`src/rtl/inst_mem_arbiter_pkg.sv`:
```
// Shared definitions for the instruction-memory arbiter: default widths,
// requester IDs, starvation limit and the response pipeline record.
package inst_mem_arbiter_pkg;

  localparam int ADDR_W_DEF   = 32;
  localparam int DATA_W_DEF   = 32;
  localparam int STARVE_W     = 4;
  localparam int STARVE_LIMIT = 15;

  typedef enum logic {
    PORT_FETCH = 1'b0,
    PORT_DEBUG = 1'b1
  } port_id_e;

  typedef struct packed {
    logic     valid;
    port_id_e owner;
    logic     err;
  } rsp_t;

  function automatic logic is_aligned(input logic [1:0] lsb);
    return (lsb == 2'b00);
  endfunction

endpackage

```
`src/rtl/inst_mem_arbiter_rr_arb2.sv`:
```
// Two-input round-robin arbiter (bit 0 = fetch, bit 1 = debug) with a debug
// lock that only holds while debug really owns the last grant, and a fetch force.
module rr_arb2
  import inst_mem_arbiter_pkg::*;
(
  input  logic       clk,
  input  logic       rst,
  input  logic [1:0] req,
  input  logic       lock,
  input  logic       force_fetch,
  output logic [1:0] gnt
);

  port_id_e last_reg;
  logic     lock_own_reg;

  always_comb begin
    gnt = 2'b00;
    if (req == 2'b11) begin
      if (force_fetch)
        gnt = 2'b01;
      else if (lock && lock_own_reg)
        gnt = 2'b10;
      else if (last_reg == PORT_FETCH)
        gnt = 2'b10;
      else
        gnt = 2'b01;
    end else begin
      gnt = req;
    end
  end

  // Reset leaves the pointer on debug so fetch wins the first tie, but the
  // lock stays disarmed until debug has actually been granted.
  always_ff @(posedge clk or negedge rst) begin
    if (!rst) begin
      last_reg     <= PORT_DEBUG;
      lock_own_reg <= 1'b0;
    end else if (gnt[0]) begin
      last_reg     <= PORT_FETCH;
      lock_own_reg <= 1'b0;
    end else if (gnt[1]) begin
      last_reg     <= PORT_DEBUG;
      lock_own_reg <= 1'b1;
    end
  end

endmodule

```
`src/rtl/inst_mem_arbiter.sv`:
```
// Arbitrates core fetch and debug/loader reads onto one synchronous-read
// instruction memory, returning data to the granted port one cycle later.
module inst_mem_arbiter
  import inst_mem_arbiter_pkg::*;
#(
  parameter int ADDR_W = ADDR_W_DEF,
  parameter int DATA_W = DATA_W_DEF
) (
  input  logic              clk,
  input  logic              rst,
  input  logic              f_req_i,
  input  logic [ADDR_W-1:0] f_addr_i,
  output logic              f_gnt_o,
  output logic              f_rvalid_o,
  output logic [DATA_W-1:0] f_rdata_o,
  output logic              f_err_o,
  input  logic              d_req_i,
  input  logic [ADDR_W-1:0] d_addr_i,
  input  logic              d_lock_i,
  output logic              d_gnt_o,
  output logic              d_rvalid_o,
  output logic [DATA_W-1:0] d_rdata_o,
  output logic              d_err_o,
  output logic              mem_ce_o,
  output logic [ADDR_W-1:0] mem_addr_o,
  input  logic [DATA_W-1:0] mem_inst_i
);

  logic [1:0]          req_vec;
  logic [1:0]          gnt_vec;
  logic [STARVE_W-1:0] starve_cnt_reg;
  logic [STARVE_W-1:0] starve_cnt_next;
  logic                starve_hit;
  logic [ADDR_W-1:0]   sel_addr;
  logic                sel_aligned;
  rsp_t                rsp_reg;
  rsp_t                rsp_next;
  logic [1:0]          owner_onehot;
  logic [1:0]          rvalid_vec;
  logic [1:0]          err_vec;
  logic [DATA_W-1:0]   rdata_vec [2];

  // Requests are masked during reset so no grant or memory access escapes.
  assign req_vec    = {d_req_i & rst, f_req_i & rst};
  assign starve_hit = (starve_cnt_reg == STARVE_W'(STARVE_LIMIT));

  rr_arb2 u_arb (
    .clk         (clk),
    .rst         (rst),
    .req         (req_vec),
    .lock        (d_lock_i),
    .force_fetch (starve_hit),
    .gnt         (gnt_vec)
  );

  assign f_gnt_o = gnt_vec[0];
  assign d_gnt_o = gnt_vec[1];

  assign sel_addr    = gnt_vec[1] ? d_addr_i : f_addr_i;
  assign sel_aligned = is_aligned(sel_addr[1:0]);
  assign mem_ce_o    = (|gnt_vec) && sel_aligned;
  assign mem_addr_o  = mem_ce_o ? sel_addr : '0;

  always_comb begin
    starve_cnt_next = starve_cnt_reg;
    if (!f_req_i || gnt_vec[0])
      starve_cnt_next = '0;
    else if (!starve_hit)
      starve_cnt_next = starve_cnt_reg + STARVE_W'(1);
  end

  always_comb begin
    rsp_next.valid = |gnt_vec;
    rsp_next.owner = gnt_vec[1] ? PORT_DEBUG : PORT_FETCH;
    rsp_next.err   = (|gnt_vec) && !sel_aligned;
  end

  always_ff @(posedge clk or negedge rst) begin
    if (!rst) begin
      starve_cnt_reg <= '0;
      rsp_reg        <= '0;
    end else begin
      starve_cnt_reg <= starve_cnt_next;
      rsp_reg        <= rsp_next;
    end
  end

  assign owner_onehot = !rsp_reg.valid ? 2'b00 :
                        (rsp_reg.owner == PORT_DEBUG) ? 2'b10 : 2'b01;

  for (genvar gi = 0; gi < 2; gi++) begin : g_rsp
    assign rvalid_vec[gi] = owner_onehot[gi];
    assign err_vec[gi]    = owner_onehot[gi] & rsp_reg.err;
    assign rdata_vec[gi]  = (owner_onehot[gi] && !rsp_reg.err) ? mem_inst_i : '0;
  end

  assign f_rvalid_o = rvalid_vec[0];
  assign f_err_o    = err_vec[0];
  assign f_rdata_o  = rdata_vec[0];
  assign d_rvalid_o = rvalid_vec[1];
  assign d_err_o    = err_vec[1];
  assign d_rdata_o  = rdata_vec[1];

endmodule

```
`config.mk`:
```
export PLATFORM = ihp-sg13g2
export DESIGN_NAME = inst_mem_arbiter
export DESIGN_NICKNAME = d
export VERILOG_FILES = /design/src/rtl/inst_mem_arbiter_pkg.sv /design/src/rtl/inst_mem_arbiter_rr_arb2.sv /design/src/rtl/inst_mem_arbiter.sv
export SDC_FILE = /design/constraint.sdc
export NUM_CORES = 1
export LEC_CHECK = 0
export ABC_AREA = 0
export BUFFER_PORTS_ARGS = -buffer_cell sg13g2_buf_4
export CAP_MARGIN = 40
export CORE_MARGIN = 22
export CORE_UTILIZATION = 24
export DETAILED_ROUTE_END_ITERATION = 10
export PLACE_DENSITY_LB_ADDON = 0.12
export SYNTH_ARGS = -nofsm -noshare
export SYNTH_HDL_FRONTEND = slang
export SYNTH_HIERARCHICAL = 1
export SYNTH_SLANG_ARGS = --single-unit
```
`constraint.sdc`:
```
create_clock -name clk -period 4.5 [get_ports clk]
set_clock_uncertainty 0.15 [all_clocks]
set_input_delay 0.9 -clock clk [delete_from_list [all_inputs] [get_ports clk]]
set_output_delay 0.9 -clock clk [all_outputs]
set_load 0.03 [all_outputs]
```
==> metrics.yaml, run 1 <==
clock_tree:
  htreeDepth: 1
  clk_latency_ns: 0.16
  path_clk_slew_ns: 0.04
  cts_tree: "done"
  holdBufCountCts: 0
  post-cts-setup-buffers: 0
  cts_root_buf: "buf_4"
  clkSinkCount: 9
  cts-resized-gates: 0
  cts_made_buffers: 3
  clockBufferDepth: 2
place:
  gp_congestion: 0.657
  io_buffers: 201
  dpl.hpwl_mm: 11.2
  place_area_um2: 5270
  place_ws_ns: 1.05
  place_inst: 432
finish:
  area_delta_synth_final_pct: 117
  largest_register_ff_count: 4
  fin_cells: 436
  drive_gt1_frac: 0.477
  nets: 538
  mostFrequentLayoutCells: "204 x buf_4, 100 x and2_1, 35 x nor2_1, 33 x a21oi_1, 22 x buf_1"
  design_area_um2: 5320
  final_common_cell: "buf_4"
  n_antenna_cell: 0
  postLayoutCoreUtil: 0.537
pwr:
  p_leak_nw: 338
  finalPower_uw: 343
  power_density_nw_per_um2: 64.5
  pwr-share-comb: 0.530
  ir_drop_v: 0.000464
  intPower_uw: 237
  power_frac_clock: 0.123
  seq_power_share: 0.347
  switching_share: 0.308
  p_sw_uw: 106
timing:
  slew_headroom: 0.911
  fmax_mhz: 289
  tightestPinTransition_ns: 0.223
  finalSetupTns_ns: 0
  rsz0062_at_grt: "false"
  finalCriticalPeriod_ns: 3.46
  slew_violations: 0
  setup_viol: 0
  worst_slack_ns: 1.04
  finalCritPeriodShare: 0.770
  hold_viol: 0
  drv_fanout: 0
  hold_ws_ns: 0.156
synth:
  ys_types: 23
  syn_area_per_cell_um2: 10.8
  synth-simple-area-share: 0.535
  syn-instance-count: 227
  synth_xor_area_frac: 0
  ys_warn_count: 4
  ys.flop_type: "dfrbpq_1"
  seq_area_frac_synth: 0.180
  synth_comb_area_leader: "simple AND/OR/NAND/NOR gates"
  netlist_area_um2: 2450
  ys_ff_latch: 9
  synth_compound_area_frac: 0.160
  synth.mux.area_fraction: 0
drt:
  dr_total_vias: 2056
  drt_iter0_markers: 65
  drc: 0
  vias_per_cell: 4.72
  detail-route-antenna-nets: 0
  routed_wl_mm: 12.1
  wire_per_inst_um: 27.7
  firstDrtPassIters: 4
grt:
  grt.overflow.total: 0
  grt_use_metal3: 0.143
  grt_util_metal2: 0.162
  grt_usage: 0.0760
  antenna_found_initial: 0
  grt_pass1_vias: 2189
  grt_pass1_wl_mm: 17.3
  grt_max_degree: 9
  use_metal4: 0
  busiest_layer: "Metal2"
floorplan:
  start_util: 0.247
  row_count: 26
  pin_count: 204
  die_w_um: 145
  die_h_um: 145
  dieArea_um2: 21000
  coreArea_um2: 9910
  taps: 0
setup_path:
  path_max_fanout: 8
  crit_type: "in -> out"
  cp-start-kind: "input pin"
  cp.required_ns: 3.45
  end_kind: "output pin"
  arrival_ns: 2.41
  startpoint: "d_lock_i"
  reg2reg_from: "starve_cnt_reg[0]$_DFFE_PN0P_"
hold_path:
  hp-class: "reg -> reg"
  min_from: "starve_cnt_reg[3]$_DFFE_PN0P_"
flow_run:
  max-cap-violations: 0
status:
  status: "complete, no violations"
power groups by stage:
stage / Combinational, mW / Clock (mW) / Sequential [mW]
after floorplan: 0.0868 / 0 / 0.119
after global placement: 0.181 / 0 / 0.120
after detailed placement: 0.182 / 0 / 0.120
after CTS: 0.182 / 0.0438 / 0.119
after global routing: 0.193 / 0.0474 / 0.120
final: 0.182 / 0.0422 / 0.119
cell type report:
class / instances / area [µm²]
multi-input cells: 192 / 1700
inverters: 6 / 32.7
repair buffers: 223 / 3080
flip-flops and latches: 9 / 441
clock inverters: 1 / 5.44
clock buffers: 3 / 43.5
fillers: 609 / 4590
tie cells: 2 / 14.5
synthesized netlist by cell type, drive strengths merged, types with 2 or more instances:
library cell  instances  area (µm²)
and2                100         907
inv                   6        32.7
buf                  19         267
dfrbpq                9         441
nand2b                4        36.3
nor2b                 4        47.2
a21oi                34         314
nor3                  2        18.1
nor2                 35         254
o21ai                 6        54.4
kinds of logic (layout without fill, tap and decap cells):
group | count (synthesis) | count (layout)
buffers and inverters | 25 | 233
other | 1 | 2
and+or+nand+nor | 150 | 150
AOI/OAI and AO/OA | 42 | 42
DFF | 9 | 9
path summary, 6_finish.rpt:
kind                            cells after the start  slack (ns)                             end
worst max register to register                      8        3.11            rsp_reg[0]$_DFF_PN0_
worst min register to register                      2        0.16   starve_cnt_reg[3]$_DFFE_PN0P_
min in group asynchronous                           1        0.76  u_arb/lock_own_reg$_DFFE_PN0P_
worst max-delay path                               12        1.04                  mem_addr_o[26]
worst min-delay path                                2        0.16   starve_cnt_reg[3]$_DFFE_PN0P_
max in group asynchronous                           2        3.15            rsp_reg[0]$_DFF_PN0_
critical path, stage by stage:
cell	delay [ns]
buf_4	0.07
a21oi_2	0.06
o21ai_1	0.12
and2_1	0.17
buf_1	0.13
nor2b_1	0.06
a22oi_1	0.18
buf_1	0.20
buf_1	0.18
buf_1	0.17
nor2_1	0.07
buf_4	0.10
per-layer routing:
metal,vias up,routed length [µm]
Metal3,11,6560
Metal1,1130,-
Metal2,915,5500
Metal4,0,30
Metal5,-,0
No activity file was read; power rests on OpenSTA's default activity.
==> run 2: changes to the inputs <==
--- a/config.mk
+++ b/config.mk
@@ -5,7 +5,7 @@
 export SDC_FILE = /design/constraint.sdc
 export NUM_CORES = 1
 export LEC_CHECK = 0
-export ABC_AREA = 0
+export ABC_AREA = 1
 export BUFFER_PORTS_ARGS = -buffer_cell sg13g2_buf_4
 export CAP_MARGIN = 40
 export CORE_MARGIN = 22
==> constraint.sdc (replaced) <==
create_clock -name clk -period 2.8 [get_ports clk]
set_clock_uncertainty 0.15 [all_clocks]
set_input_delay 0.56 -clock clk [delete_from_list [all_inputs] [get_ports clk]]
set_output_delay 0.56 -clock clk [all_outputs]
set_load 0.03 [all_outputs]
==> run 2 against run 1 <==
  * Die area up 8.6%
  * Synthesized cell count up 30%
  * Area after synthesis up 13%
  * Total power up 66%
  * Sequential cell count unchanged
  * Wire length up 4.1%
  * Critical path type unchanged
  * Critical endpoint is now mem_addr_o[20]
  * Highest routed layer unchanged
==> metrics.yaml, run 2 <==
timing:
  finalCritPeriodShare: 0.947
  hold_viol: 0
  rsz0062_at_grt: "false"
  setup_viol: 0
  drv_fanout: 0
  slew_headroom: 0.887
  fmax_mhz: 377
  finalSetupTns_ns: 0
  finalCriticalPeriod_ns: 2.65
  slew_violations: 0
  tightestPinTransition_ns: 0.282
synth:
  yosysMostFrequentCell: "inv_1"
  yosysTopAreaCell: "nor2_1"
  ys_types: 20
  synthTopCellsByCount: "75 x inv_1, 69 x nor2_1, 37 x nand2_1"
  ys.flop_type: "dfrbpq_1"
  ys_warn_count: 4
  seq_area_frac_synth: 0.160
  synth_top_area_frac: 0.182
  netlist_area_um2: 2760
  synth.area.top_cells: "nor2_1 18%, dfrbpq_1 16%, inv_1 15%"
  syn_area_per_cell_um2: 9.32
  syn-instance-count: 296
  ys_ff_latch: 9
floorplan:
  coreArea_um2: 11300
  die_w_um: 151
  start_util: 0.243
  die_h_um: 151
  dieArea_um2: 22900
  row_count: 28
  taps: 0
  pin_count: 204
finish:
  fin_cells: 512
  nets: 614
  largest_register_ff_count: 4
  area_delta_synth_final_pct: 108
  drive_gt1_frac: 0.492
  postLayoutCoreUtil: 0.507
  final_common_cell: "buf_4"
  mostFrequentLayoutCells: "204 x buf_4, 76 x inv_1, 69 x nor2_1, 37 x nand2_1, 32 x o21ai_1"
  n_antenna_cell: 0
  final.fill_count: 732
drt:
  wire_per_inst_um: 24.6
  vias_per_cell: 4.25
  firstDrtPassIters: 4
  dr_wl_metal3_mm: 6.91
  detail-route-antenna-nets: 0
  routed_wl_mm: 12.6
  wl_metal4_um: 2
  drt_iter0_markers: 73
  dr_total_vias: 2176
  topRoutingLayerUsed: "Metal4"
  drc: 0
  metal2Wirelength_mm: 5.67
setup_path:
  rr_worst_depth: 7
  path_max_fanout: 8
  cp.required_ns: 2.09
  cp_cell_sequence: "buf_4 -> nand2_1 -> inv_1 -> inv_4 -> nor2_2 -> nand2_2 -> a21oi_1 -> buf_8 -> buf_2 -> buf_2 -> nand2_1 -> o21ai_1 -> nor2b_2 -> buf_4"
  cpPeakStageDelay_ns: 0.24
  cp-start-kind: "input pin"
  end_kind: "output pin"
  arrival_ns: 1.94
  cpMaxStageDelayCell: "a21oi_1"
  crit_type: "in -> out"
clock_tree:
  clkSinkCount: 9
  cts-resized-gates: 0
  post-cts-setup-buffers: 0
  cts_tree: "done"
  holdBufCountCts: 0
  clockBufferDepth: 2
  cts_root_buf: "buf_4"
  clk_latency_ns: 0.17
  cts_made_buffers: 3
  path_clk_slew_ns: 0.04
  htreeDepth: 1
pwr:
  finalPower_uw: 570
  ir_drop_v: 0.000766
  p_leak_nw: 397
  power_density_nw_per_um2: 99.2
grt:
  grt.overflow.total: 0
  grt_usage: 0.0711
  grt_max_degree: 9
  antenna_found_initial: 0
  grt_pass1_vias: 2247
  grt_pass1_wl_mm: 17.2
place:
  dpl.hpwl_mm: 11.7
  gp_congestion: 0.621
  place_inst: 508
  io_buffers: 201
hold_path:
  hp-class: "reg -> reg"
  hold_depth: 2
flow_run:
  max-cap-violations: 0
status:
  status: "complete, no violations"
[run 2: changes by cell type in the layout (fill, tap and decap cells not counted), moves of 2 or more]
| cell | previous run | this run |
|---|---|---|
| a21oi_1 | 33 | 5 |
| and2_1 | 100 | 0 |
| buf_2 | 0 | 4 |
| inv_1 | 7 | 76 |
| nand2_1 | 1 | 37 |
| nand2_2 | 0 | 9 |
| nand2b_1 | 4 | 0 |
| nor2_1 | 35 | 69 |
| nor2_2 | 0 | 2 |
| nor2b_1 | 1 | 3 |
| nor2b_2 | 3 | 29 |
| o21ai_1 | 6 | 32 |
[run 2: cell type report]
cell class / instances / area, µm² / share of cell area
Multi-Input combinational cell: 191 / 1670 / 0.291
Sequential cell: 9 / 441 / 0.0767
Clock inverter: 1 / 5.44 / 0.000947
Timing Repair Buffer: 229 / 3140 / 0.547
Clock buffer: 3 / 43.5 / 0.00758
Tie cell: 2 / 14.5 / 0.00253
Inverter: 77 / 426 / 0.0742
[run 2: routing by layer]
layer   GRT usage  up-vias
Metal1          -     1282
Metal2      0.156      892
Metal3      0.131        2
Metal4          0        0
Metal5          0        -
[run 2: critical path, delay by kind of cell]
kind,cells,cell delay (ns)
AO/OA/AOI/OAI,2,0.29
buffers and inverters,7,0.72
AND/OR/NAND/NOR,5,0.36
[run 2: report_power, final]
part	total [mW]	switching, mW	internal (mW)
Sequential	0.187	0.00345	0.184
Clock	0.0696	0.0290	0.0403
Combinational	0.313	0.144	0.169
Total	0.570	0.177	0.393
[run 2: path summary, 6_finish.rpt]
check,from,to,slack [ns]
min in group asynchronous,rst,starve_cnt_reg[0]$_DFFE_PN0P_,0.44
max,rst,mem_addr_o[20],0.15
min reg2reg,starve_cnt_reg[3]$_DFFE_PN0P_,starve_cnt_reg[3]$_DFFE_PN0P_,0.16
max reg2reg,starve_cnt_reg[0]$_DFFE_PN0P_,rsp_reg[0]$_DFF_PN0_,1.53
min,starve_cnt_reg[3]$_DFFE_PN0P_,starve_cnt_reg[3]$_DFFE_PN0P_,0.16
max in group asynchronous,rst,rsp_reg[0]$_DFF_PN0_,1.83
[run 2: stage by stage]
| step | instance area [µm²] | hold WS [ns] | setup WS, ns |
|---|---|---|---|
| after global placement | 5700 | 0.146 | 0.190 |
| after floorplan | 2770 | 0.131 | 0.355 |
| after detailed placement | 5700 | 0.151 | 0.133 |
| after CTS | 5750 | 0.163 | 0.127 |
| after global routing | 5750 | 0.181 | 0.000229 |
| final | 5750 | 0.163 | 0.148 |
[run 2: cell families after synthesis]
| kind of cell | Yosys count | synth area share |
|---|---|---|
| AO/OA/AOI/OAI | 37 | 0.122 |
| flip-flops | 9 | 0.160 |
| buffers and inverters | 95 | 0.231 |
| other | 1 | 0.00263 |
| AND/OR/NAND/NOR | 154 | 0.485 |
